<file path="src/rtl/fp_pkg.sv">
// Shared single-precision types and constants for the FP normalizer.
// Holds the FSM state enum and the packed IEEE-754 field layout.
package fp_pkg;

  localparam int FP_EXP_W  = 8;
  localparam int FP_MANT_W = 24;
  localparam int FP_FRAC_W = FP_MANT_W - 1;

  localparam logic [FP_EXP_W-1:0] FP_EXP_MAX = 8'hFF;

  typedef enum logic [1:0] {
    IDLE,
    SHIFT,
    ROUND,
    DONE
  } state_t;

  typedef struct packed {
    logic                 sign;
    logic [FP_EXP_W-1:0]  exp;
    logic [FP_FRAC_W-1:0] frac;
  } fp32_t;

  function automatic logic [31:0] fp_pack(
    input logic                 s,
    input logic [FP_EXP_W-1:0]  e,
    input logic [FP_FRAC_W-1:0] f
  );
    fp32_t r;
    r.sign = s;
    r.exp  = e;
    r.frac = f;
    return r;
  endfunction

endpackage

</file>
<file path="src/rtl/fp_round_unit.sv">
// Round-to-nearest-even on a normalized 24-bit mantissa.
// Purely combinational; flags exponent saturation after a carry-out.
module fp_round_unit
  import fp_pkg::*;
(
  input  logic [FP_MANT_W-1:0] mant,
  input  logic                 guard,
  input  logic                 sticky,
  input  logic [FP_EXP_W:0]    exp,
  output logic [FP_MANT_W-1:0] rnd_mant,
  output logic [FP_EXP_W:0]    rnd_exp,
  output logic                 rnd_ovf
);

  logic             up;
  logic [FP_MANT_W:0] sum;

  assign up  = guard & (sticky | mant[0]);
  assign sum = {1'b0, mant} + {{FP_MANT_W{1'b0}}, up};

  always_comb begin
    rnd_mant = sum[FP_MANT_W-1:0];
    rnd_exp  = exp;
    if (sum[FP_MANT_W]) begin
      rnd_mant = 24'h800000;
      rnd_exp  = exp + 9'd1;
    end
  end

  assign rnd_ovf = rnd_exp >= {1'b0, FP_EXP_MAX};

endmodule

</file>
<file path="src/rtl/fp_normalizer.sv">
// Post-ALU normalize/round stage; iterative 1-bit shifts, valid/ready both sides.
// FP_ROUND_NEAREST_EN enables round-to-nearest-even, otherwise truncates.
module fp_normalizer
  import fp_pkg::*;
(
  input  logic                 clk,
  input  logic                 rst_n,
  input  logic                 in_valid,
  output logic                 in_ready,
  input  logic                 in_sign,
  input  logic [FP_EXP_W-1:0]  in_exp,
  input  logic                 in_carry,
  input  logic [FP_MANT_W-1:0] in_mant,
  input  logic                 in_guard,
  input  logic                 in_sticky,
  output logic                 out_valid,
  input  logic                 out_ready,
  output logic [31:0]          out_result,
  output logic                 out_overflow,
  output logic                 out_underflow
);

  state_t               state;
  logic                 sign;
  logic [FP_EXP_W:0]    exp;
  logic [FP_MANT_W-1:0] mant;
  logic                 guard;
  logic                 exp_max;
  logic                 exp_low;

  assign in_ready = (state == IDLE);
  assign exp_max  = exp >= {1'b0, FP_EXP_MAX};
  assign exp_low  = exp <= 9'd1;

`ifdef FP_ROUND_NEAREST_EN
  logic                 sticky;
  logic [FP_MANT_W-1:0] rnd_mant;
  logic [FP_EXP_W:0]    rnd_exp;
  logic                 rnd_ovf;

  fp_round_unit u_round (
    .mant     (mant),
    .guard    (guard),
    .sticky   (sticky),
    .exp      (exp),
    .rnd_mant (rnd_mant),
    .rnd_exp  (rnd_exp),
    .rnd_ovf  (rnd_ovf)
  );
`else
  logic unused_sticky;
  assign unused_sticky = in_sticky;
`endif

  always_ff @(posedge clk or negedge rst_n) begin
    if (!rst_n) begin
      state         <= IDLE;
      sign          <= 1'b0;
      exp           <= '0;
      mant          <= '0;
      guard         <= 1'b0;
`ifdef FP_ROUND_NEAREST_EN
      sticky        <= 1'b0;
`endif
      out_valid     <= 1'b0;
      out_result    <= '0;
      out_overflow  <= 1'b0;
      out_underflow <= 1'b0;
    end else begin
      unique case (state)
        IDLE: begin
          if (in_valid) begin
            sign  <= in_sign;
            state <= SHIFT;
            if (in_carry) begin
              mant  <= {1'b1, in_mant[FP_MANT_W-1:1]};
              guard <= in_mant[0];
              exp   <= {1'b0, in_exp} + 9'd1;
`ifdef FP_ROUND_NEAREST_EN
              sticky <= in_guard | in_sticky;
`endif
            end else begin
              mant  <= in_mant;
              guard <= in_guard;
              exp   <= {1'b0, in_exp};
`ifdef FP_ROUND_NEAREST_EN
              sticky <= in_sticky;
`endif
            end
          end
        end
        SHIFT: begin
          if (exp_max) begin
            out_result    <= fp_pack(sign, FP_EXP_MAX, '0);
            out_overflow  <= 1'b1;
            out_underflow <= 1'b0;
            out_valid     <= 1'b1;
            state         <= DONE;
          end else if (mant == '0) begin
            out_result    <= fp_pack(sign, '0, '0);
            out_overflow  <= 1'b0;
            out_underflow <= 1'b0;
            out_valid     <= 1'b1;
            state         <= DONE;
          end else if (mant[FP_MANT_W-1]) begin
`ifdef FP_ROUND_NEAREST_EN
            state         <= ROUND;
`else
            out_result    <= fp_pack(sign, exp[FP_EXP_W-1:0],
                                     mant[FP_FRAC_W-1:0]);
            out_overflow  <= 1'b0;
            out_underflow <= 1'b0;
            out_valid     <= 1'b1;
            state         <= DONE;
`endif
          end else if (exp_low) begin
            // no denormals: anything that would need one flushes to zero
            out_result    <= fp_pack(sign, '0, '0);
            out_overflow  <= 1'b0;
            out_underflow <= 1'b1;
            out_valid     <= 1'b1;
            state         <= DONE;
          end else begin
            mant  <= {mant[FP_MANT_W-2:0], guard};
            guard <= 1'b0;
            exp   <= exp - 9'd1;
          end
        end
`ifdef FP_ROUND_NEAREST_EN
        ROUND: begin
          if (rnd_ovf) begin
            out_result    <= fp_pack(sign, FP_EXP_MAX, '0);
            out_overflow  <= 1'b1;
          end else begin
            out_result    <= fp_pack(sign, rnd_exp[FP_EXP_W-1:0],
                                     rnd_mant[FP_FRAC_W-1:0]);
            out_overflow  <= 1'b0;
          end
          out_underflow <= 1'b0;
          out_valid     <= 1'b1;
          state         <= DONE;
        end
`endif
        DONE: begin
          if (out_ready) begin
            out_valid <= 1'b0;
            state     <= IDLE;
          end
        end
        default: state <= IDLE;
      endcase
    end
  end

endmodule

</file>
<file path="config.mk">
export PLATFORM = asap7
export DESIGN_NAME = fp_normalizer
export DESIGN_NICKNAME = d
export VERILOG_FILES = /design/src/rtl/fp_pkg.sv /design/src/rtl/fp_round_unit.sv /design/src/rtl/fp_normalizer.sv
export SDC_FILE = /design/constraint.sdc
export NUM_CORES = 1
export LEC_CHECK = 0
export BUFFER_PORTS_ARGS = -buffer_cell BUFx2_ASAP7_75t_R
export CORE_MARGIN = 1.2
export CORE_UTILIZATION = 52
export CORNER = TC
export DETAILED_ROUTE_END_ITERATION = 6
export HOLD_SLACK_MARGIN = 15.0
export PLACE_DENSITY = 0.78
export SLEW_MARGIN = 30
export SYNTH_ARGS = -nofsm -noshare
export SYNTH_HDL_FRONTEND = slang
export SYNTH_SLANG_ARGS = --single-unit
</file>
<file path="constraint.sdc">
# times in ps, capacitances in fF
create_clock -name clk -period 250 [get_ports clk]
set_input_delay 50 -clock clk [delete_from_list [all_inputs] [get_ports clk]]
set_output_delay 50 -clock clk [all_outputs]
set_load 5 [all_outputs]
</file>
==> impl_metrics.env, run 1 <==
export IMPL_finalWirelength_um=1424
export IMPL_htree_levels=3
export IMPL_core_rowCount=41
export IMPL_synthCells=453
export IMPL_layout_common_cells="78 x BUFx2, 72 x DFFASRHQNx1, 72 x TIEHIx1"
export IMPL_max_slew_margin_rel_pct=57.19
export IMPL_slew_violations=0
export IMPL_nets=707
export IMPL_gp_congestion=0.5734
export IMPL_cts_root_buf="BUFx4"
export IMPL_grt_total_usage_pct=9.236
export IMPL_viasPerCell=6.812
export IMPL_dr_pass1_iters=4
export IMPL_drt_initial_drc_count=134
export IMPL_start_util_pct=53.27
export IMPL_fmax_mhz=3552
export IMPL_grt_overflow_total=0
export IMPL_clockBufferDepth=2
export IMPL_netSwitchingFraction_pct=41.33
export IMPL_path_common_cell="OAI21x1"
export IMPL_fp_dieH_um=13.69
export IMPL_cts_buffers=9
export IMPL_synth_area_um2=66.24
export IMPL_ant_nets=0
export IMPL_mostFrequentLayoutCell="BUFx2"
export IMPL_route_m4_wl_um=157
export IMPL_leakage_nw=61.37
export IMPL_timing_worst_setup_path_type="flop to flop"
export IMPL_switching_power_mw=0.9911
export IMPL_ys_warnings_count=1
export IMPL_via_count=5136
export IMPL_cts_num_sinks=72
export IMPL_pwr_share_seq_pct=27.7
export IMPL_syn2layout_area_growth_pct=27.62
export IMPL_clk_pin_slew_ps=22
export IMPL_fin_crit_ps=281.5
export IMPL_worstPathRequired_ps=294
export IMPL_hold_viol=0
export IMPL_routedWlPerCell_um=1.889
export IMPL_cpPeakStageDelay_ps=75
export IMPL_fin_crit_sh_pct=112.6
export IMPL_finalSetupViolCount=69
export IMPL_slowest_stage="DFFASRHQNx1"
export IMPL_setup_ws_ps=-31.52
export IMPL_grt_pass1_wl_um=2311
export IMPL_core_region_area_um2=124.3
export IMPL_syn_avg_cell_area_um2=0.1462
export IMPL_dr_wl_m3_um=731
export IMPL_pin_count=76
export IMPL_crit_family="compound AO/OA/AOI/OAI gates"
export IMPL_hp_class="input pin to asynchronous set/reset pin"
export IMPL_cts_tree="built"
export IMPL_die_area_um2=187.3
export IMPL_crit_path_start_kind="flop"
export IMPL_synthFlopType="DFFASRHQNx1"
export IMPL_drc_errors=0
export IMPL_combPwrFrac_pct=61.9
export IMPL_fin_skew_ps=4.331
export IMPL_m2_length_um=483
export IMPL_cp_max_fo=13
export IMPL_drv_cap=0
export IMPL_drive_gt1_share_pct=45.68
export IMPL_path_cells="OR4x1, OAI21x1, AO31x2, OAI21x1, BUFx6f, AOI21x1"
export IMPL_port_buffers=74
export IMPL_status="finished with violations"
export IMPL_grt_setup_unrepaired="yes"
export IMPL_grt_start_max_net_pins=73
export IMPL_crit_arrival_ps=326
export IMPL_insertion_delay_ps=64
export IMPL_ir_drop_v=0.01672
export IMPL_ys_types=38
export IMPL_synth_seq_cells=72
export IMPL_post_route_util_pct=67.99
export IMPL_crit_buf_inv=1
export IMPL_p_int_mw=1.407
export IMPL_dp_hpwl_um=1057
export IMPL_powerDensity_nw_per_um2=28370
export IMPL_violations="setup timing"
export IMPL_async_flop_share_pct=100.0
export IMPL_die_w_um=13.69
export IMPL_ys_seq_area_share_pct=41.21
export IMPL_antenna_cells=0
export IMPL_grt_pass1_vias=4940
export IMPL_p_clk_share_pct=10.4
export IMPL_worst_pin_slew_ps=137.0
export IMPL_cp_end_kind="flop"
export IMPL_tns_ps=-1789
==> synth_stat cells, types with 2 or more instances <==
cell type     n  area share [%]
AND2x2       12             1.6
AND3x1        9             1.2
AND4x1       10             1.5
AND5x1        3            0.53
AO21x1        8             1.1
AO221x1       6             1.3
AOI211x1      3            0.79
AOI21x1      29             5.1
AOI22x1       9             2.0
BUFx12f       4             1.6
BUFx2        18             2.0
BUFx3         5            0.66
BUFx6f        8             1.8
DFFASRHQNx1  72              41
INVx1        71             4.7
NAND2x1      34             4.5
OA211x2      30             5.3
OA21x2       34             5.2
OA22x2       24             5.3
OAI21x1       4            0.70
OAI22x1      24             5.3
OR2x2         8             1.1
OR3x1         7            0.92
OR4x1         2            0.31
XNOR2x2       4            0.97
XOR2x2        3            0.73
==> routing by layer <==
metal,GRT usage [%],part of all wire [%],up-vias
M7,0,0,-
M6,0,0,0
M5,3.184,3.7,0
M4,2.256,11,62
M3,19.09,51,362
M2,20.61,34,2768
M1,-,-,1944
==> through the flow <==
stage | power (mW) | instances | hold WS [ps] | area [um^2] | setup WS (ps)
after floorplan | 1.753 | 524 | 28.84 | 69.58 | -23.60
after global placement | 2.043 | 722 | 55.92 | 80.74 | -25.55
after detailed placement | 2.068 | 722 | 56.54 | 80.74 | -30.30
after CTS | 2.374 | 752 | 22.80 | 84.18 | -25.77
after global routing | 2.480 | 754 | 21.03 | 84.53 | -39.18
final | 2.398 | 754 | 21.82 | 84.53 | -31.52
==> layout make-up <==
cell class,count,area (um^2)
Fill cell,654,39.80
Clock buffer,15,1.823
Inverter,72,3.164
Tap cell,82,2.391
Sequential cell,72,27.29
Multi-Input combinational cell,272,31.77
Tie cell,72,3.149
Clock inverter,1,0.07290
Timing Repair Buffer,168,14.87
==> power by group through the flow <==
stage | Sequential [mW] | Combinational, mW | Clock (mW)
floorplan | 0.706 | 1.05 | 0
detailed placement | 0.677 | 1.39 | 0
global placement | 0.673 | 1.37 | 0
global route | 0.674 | 1.54 | 0.262
CTS | 0.666 | 1.46 | 0.250
finish | 0.665 | 1.48 | 0.249
==> flip-flops by register name, summed over array words and instances (netlist names) <==
name           count
guard              1
mant              24
state              2
out_overflow       1
sign               1
out_valid          1
exp                9
out_result        32
out_underflow      1
==> repair_timing <==
item	CTS	global route
hold buffers	3	0
setup buffers	8	1
pin swaps	5	15
endpoints found under the hold margin	5	0
endpoints found under the setup margin	70	70
resized for setup	11	6
gates cloned	3	1
==> worst paths after layout <==
path | start | end | slack [ps] | depth (start not counted)
hold reg to reg | guard | guard | 56 | 1
setup / recovery | exp[2] | mant[12] | -32 | 6
max in group asynchronous | rst_n | out_result[1] | 185 | 3
hold / removal | rst_n | out_result[17] | 22 | 3
min in group clk | in_guard | guard | 24 | 4
setup reg to reg | exp[2] | mant[12] | -32 | 6
==> cell families after synthesis <==
logic type	after synthesis	synth area share (%)
xor+xnor	7	1.695
buf+inv	108	10.94
simple gates	90	12.81
other cells	1	0.06604
flops	72	41.21
compound gates	175	33.28
==> worst reg2reg max path: stages (launching register included) <==
cell         delay, ps
DFFASRHQNx1         75
OR4x1               49
OAI21x1             17
AO31x2              41
OAI21x1             26
BUFx6f              34
AOI21x1             22
No activity file was read; power rests on OpenSTA's default activity.
==> run 2: changes to the inputs <==
BUFFER_PORTS_ARGS = not set   (was -buffer_cell BUFx2_ASAP7_75t_R)
DONT_BUFFER_PORTS = 1   (was not set)
PLACE_DENSITY = 0.72   (was 0.78)
==> impl_metrics.env, run 2 (synthesized netlist as in run 1, its figures left out) <==
export IMPL_status="finished with violations"
export IMPL_violations="setup timing"
export IMPL_via_count=4975
export IMPL_nets=653
export IMPL_hold_depth=4
export IMPL_routedWlPerCell_um=2.059
export IMPL_cp_max_fo=6
export IMPL_fin_crit_ps=282.3
export IMPL_drv_cap=0
export IMPL_slowest_stage="DFFASRHQNx1"
export IMPL_core_rowCount=41
export IMPL_clockBufferDepth=2
export IMPL_fp_dieH_um=13.69
export IMPL_grt_overflow_total=0
export IMPL_die_area_um2=187.3
export IMPL_grt_pass1_wl_um=2273
export IMPL_ir_drop_v=0.01480
export IMPL_final_cells=700
export IMPL_clk_pin_slew_ps=27
export IMPL_fin_skew_ps=5.771
export IMPL_die_w_um=13.69
export IMPL_reg2reg_from="exp[2]"
export IMPL_grt_total_usage_pct=9.216
export IMPL_placed_area_um2=74.21
export IMPL_port_buffers=0
export IMPL_ant_nets=0
export IMPL_grt_start_max_net_pins=56
export IMPL_r2r_cells=6
export IMPL_cp_end_kind="flop"
export IMPL_drt_initial_drc_count=139
export IMPL_pin_count=76
export IMPL_dr_pass1_iters=4
export IMPL_regMostFlops="out_result"
export IMPL_setup_ws_ps=-32.27
export IMPL_cts_tree="built"
export IMPL_finalWirelength_um=1441
export IMPL_drc_errors=0
export IMPL_pre_cts_slack_ps=-27.94
export IMPL_worst_pin_slew_ps=111.3
export IMPL_gp_congestion=0.5904
export IMPL_hp_start="in_mant[23]"
export IMPL_min_to="mant[22]"
export IMPL_hold_viol=0
export IMPL_layout_common_cells="72 x DFFASRHQNx1, 72 x TIEHIx1, 71 x INVx1"
export IMPL_slew_violations=0
export IMPL_antenna_cells=0
export IMPL_syn2layout_area_growth_pct=21.79
export IMPL_start_util_pct=53.27
export IMPL_post_route_util_pct=64.88
export IMPL_crit_arrival_ps=330
export IMPL_cpPeakStageDelay_ps=75
export IMPL_powerDensity_nw_per_um2=28890
export IMPL_worstPathRequired_ps=298
export IMPL_largest_register_ffs=32
export IMPL_htree_levels=3
export IMPL_timing_worst_setup_path_type="flop to flop"
export IMPL_total_power_mw=2.330
export IMPL_drive_gt1_share_pct=40.78
export IMPL_top_regs="out_result: 32 flops, mant: 24 flops, exp: 9 flops"
export IMPL_grt_pass1_vias=4550
export IMPL_design_area_um2=80.67
export IMPL_fmax_mhz=3543
export IMPL_crit_path_start_kind="flop"
export IMPL_cts_root_buf="BUFx4"
export IMPL_path_cells="AND4x1, AND2x2, OR3x2, OAI21x1, BUFx6f, AO211x2"
export IMPL_core_region_area_um2=124.3
export IMPL_hp_class="input pin to flop"
export IMPL_viasPerCell=7.107
export IMPL_r2r_slack_ps=-32
export IMPL_insertion_delay_ps=66
export IMPL_cts_buffers=9
export IMPL_leakage_nw=57.77
export IMPL_finalSetupViolCount=68
export IMPL_r2r_end="exp[0]"
export IMPL_dp_cells=639
export IMPL_max_slew_margin_rel_pct=65.22
export IMPL_grt_setup_unrepaired="yes"
export IMPL_fin_crit_sh_pct=112.9
export IMPL_cts_num_sinks=72
export IMPL_dp_hpwl_um=1004
run 2: worst max-delay path by stage:
stage | start | to | slack (ps) | depth (start not counted)
3_5_place_dp | exp[2] | guard | -28 | 6
3_3_place_gp | exp[2] | guard | -24 | 6
5_1_grt | exp[2] | exp[0] | -36 | 6
6_report | exp[2] | exp[0] | -32 | 6
4_1_cts | exp[2] | out_result[26] | -27 | 7
2_1_floorplan | exp[2] | out_result[23] | -24 | 7
run 2: metal layers:
layer / routed length [um] / share of wire [%] / vias to the layer above / GRT usage [%]
M7: 0 / 0 / - / 0
M6: 0 / 0 / 0 / 0
M5: 56 / 3.9 / 0 / 2.971
M4: 164 / 11 / 54 / 3.022
M3: 704 / 49 / 349 / 18.04
M2: 516 / 36 / 2736 / 21.22
M1: - / - / 1836 / -
run 2: cell type report:
cell class,count,area [um^2]
Inverter,72,3.164
Fill cell,672,43.67
Clock buffer,11,1.298
Clock inverter,5,0.4666
Sequential cell,72,27.29
Timing Repair Buffer,114,11.20
Multi-Input combinational cell,272,31.71
Tap cell,82,2.391
Tie cell,72,3.149
run 2: critical path, delay by kind of cell (launching register included):
family	cells	cell delay (ps)
AOI/OAI and AO/OA	2	66
buffers and inverters	1	32
DFF	1	75
and+or+nand+nor	3	91
run 2: timing repair:
item                                    in CTS  in global routing
setup buffers                                6                  6
pin swaps                                    7                 33
hold endpoints to repair                    79                 12
endpoints found under the setup margin      69                 69
hold buffers                                14                 13
cloned                                       5                  2
run 2: per-stage QoR:
stage / setup TNS [ps] / hold WS [ps]
after floorplan: -969.2 / 28.84
after global placement: -959.2 / 30.93
after detailed placement: -1164 / 30.91
after CTS: -1483 / 15.08
after global routing: -1999 / 14.99
final: -1770 / 16.78
run 2: power by group:
group	switching (mW)	total (mW)	internal, mW	leakage [nW]
Sequential	0.105	0.665	0.560	12.7
Combinational	0.751	1.43	0.677	42.9
Clock	0.132	0.238	0.105	2.18
Total	0.988	2.33	1.34	57.8
==> run 3: changes to the inputs <==
CORE_MARGIN = 1   (was 1.2)
PLACE_DENSITY = 0.7   (was 0.72)
clock period = 365 ps   (was 250 ps; I/O delays follow)
==> impl_metrics.env, run 3 (synthesized netlist as in run 1, its figures left out) <==
export IMPL_cts_buffers=9
export IMPL_fmax_mhz=3077
export IMPL_finalSetupViolCount=0
export IMPL_clk_pin_slew_ps=22
export IMPL_hp_start="out_ready"
export IMPL_die_w_um=13.29
export IMPL_tns_ps=0
export IMPL_drc_errors=0
export IMPL_fin_crit_sh_pct=89.03
export IMPL_min_to="state[0]"
export IMPL_syn2layout_area_growth_pct=7.264
export IMPL_dp_hpwl_um=919
export IMPL_cp_end_kind="flop"
export IMPL_clockBufferDepth=2
export IMPL_worst_pin_slew_ps=137.0
export IMPL_powerDensity_nw_per_um2=19280
export IMPL_timing_worst_setup_path_type="flop to flop"
export IMPL_r2r_slack_ps=40
export IMPL_placed_area_um2=68.96
export IMPL_nets=556
export IMPL_post_route_util_pct=57.14
export IMPL_htree_levels=3
export IMPL_fp_dieH_um=13.29
export IMPL_grt_setup_unrepaired="no"
export IMPL_dr_pass1_iters=4
export IMPL_final_cells=602
export IMPL_via_count=4577
export IMPL_grt_overflow_total=0
export IMPL_start_util_pct=53.27
export IMPL_worstPathRequired_ps=409
export IMPL_grt_start_max_net_pins=73
export IMPL_ir_drop_v=0.01089
export IMPL_core_region_area_um2=124.3
export IMPL_drt_initial_drc_count=118
export IMPL_finalWirelength_um=1292
export IMPL_drv_cap=0
export IMPL_insertion_delay_ps=63
export IMPL_cts_root_buf="BUFx4"
export IMPL_crit_path_start_kind="flop"
export IMPL_routedWlPerCell_um=2.146
export IMPL_core_rowCount=41
export IMPL_port_buffers=0
export IMPL_r2r_cells=6
export IMPL_ant_nets=0
export IMPL_die_area_um2=176.5
export IMPL_pin_count=76
export IMPL_max_slew_margin_rel_pct=57.20
export IMPL_drive_gt1_share_pct=29.62
export IMPL_fin_skew_ps=4.417
export IMPL_design_area_um2=71.05
export IMPL_r2r_end="mant[20]"
export IMPL_dp_cells=583
export IMPL_reg2reg_from="exp[4]"
export IMPL_slew_violations=0
export IMPL_viasPerCell=7.603
export IMPL_total_power_mw=1.370
export IMPL_cts_tree="built"
export IMPL_regMostFlops="out_result"
export IMPL_hold_depth=2
export IMPL_antenna_cells=0
export IMPL_cts_num_sinks=72
export IMPL_status="complete, no violations"
export IMPL_layout_common_cells="72 x DFFASRHQNx1, 72 x TIEHIx1, 71 x INVx1"
export IMPL_grt_pass1_vias=4168
export IMPL_grt_pass1_wl_um=2089
export IMPL_crit_arrival_ps=369
export IMPL_hold_viol=0
export IMPL_hp_class="input pin to flop"
export IMPL_gp_congestion=0.5383
export IMPL_fin_crit_ps=324.9
export IMPL_top_regs="out_result: 32 flops, mant: 24 flops, exp: 9 flops"
export IMPL_grt_total_usage_pct=9.124
export IMPL_leakage_nw=43.32
export IMPL_cp_max_fo=24
export IMPL_largest_register_ffs=32
run 3: cell types whose count changed in the layout (fill, tap and decap cells not counted), sizes merged:
cell,previous run,this run
BUF,125,30
INV,77,74
run 3: layer usage:
metal  share of wire (%)  vias up  track usage, %  wire (um)
M7                     0        -               0          0
M6                     0        0               0          0
M5                   5.8        0           4.244         75
M4                    11       58           2.752        142
M3                    48      318           17.25        615
M2                    35     2560           21.07        457
M1                     -     1641               -          -
run 3: worst max-delay path by stage:
stage / startpoint / endpoint / slack, ps
CTS: exp[7] / out_result[12] / 46
detailed placement: exp[4] / guard / 49
global placement: exp[7] / guard / 51
finish: exp[4] / mant[20] / 40
floorplan: exp[4] / out_result[23] / 90
global route: exp[7] / guard / 33
run 3: per-stage QoR:
| stage | hold slack [ps] | setup slack, ps |
|---|---|---|
| finish | 22.10 | 40.06 |
| global route | 17.71 | 33.14 |
| CTS | 15.50 | 46.36 |
| detailed placement | 53.12 | 48.91 |
| global placement | 53.39 | 50.67 |
| floorplan | 51.84 | 90.27 |
run 3: worst max-delay path, cell delays in order (launching register included):
cell and delay [ps]:
DFFASRHQNx1 82, OR4x1 51, OAI21x1 18, AO31x2 45, OAI21x1 33, BUFx6f 40, AOI21x1 20
run 3: repair_timing:
action / 4_1_cts / 5_1_grt
setup buffers: 0 / 0
hold buffers: 2 / 2
endpoints found under the hold margin: 73 / 9
run 3: report_power, final:
part           leakage (nW)  internal [mW]  switching, mW  total [mW]
Combinational          28.5          0.293          0.417       0.710
Clock                  2.08         0.0787         0.0800       0.159
Sequential             12.7          0.385          0.117       0.501
Total                  43.3          0.756          0.614        1.37
run 3: layout make-up:
cell class	instances	area, um^2
Tie cell	72	3.149
Timing Repair Buffer	17	1.706
Sequential cell	72	27.29
Clock inverter	2	0.1458
Fill cell	661	53.29
Clock buffer	13	1.545
Tap cell	82	2.391
Multi-Input combinational cell	272	31.65
Inverter	72	3.164
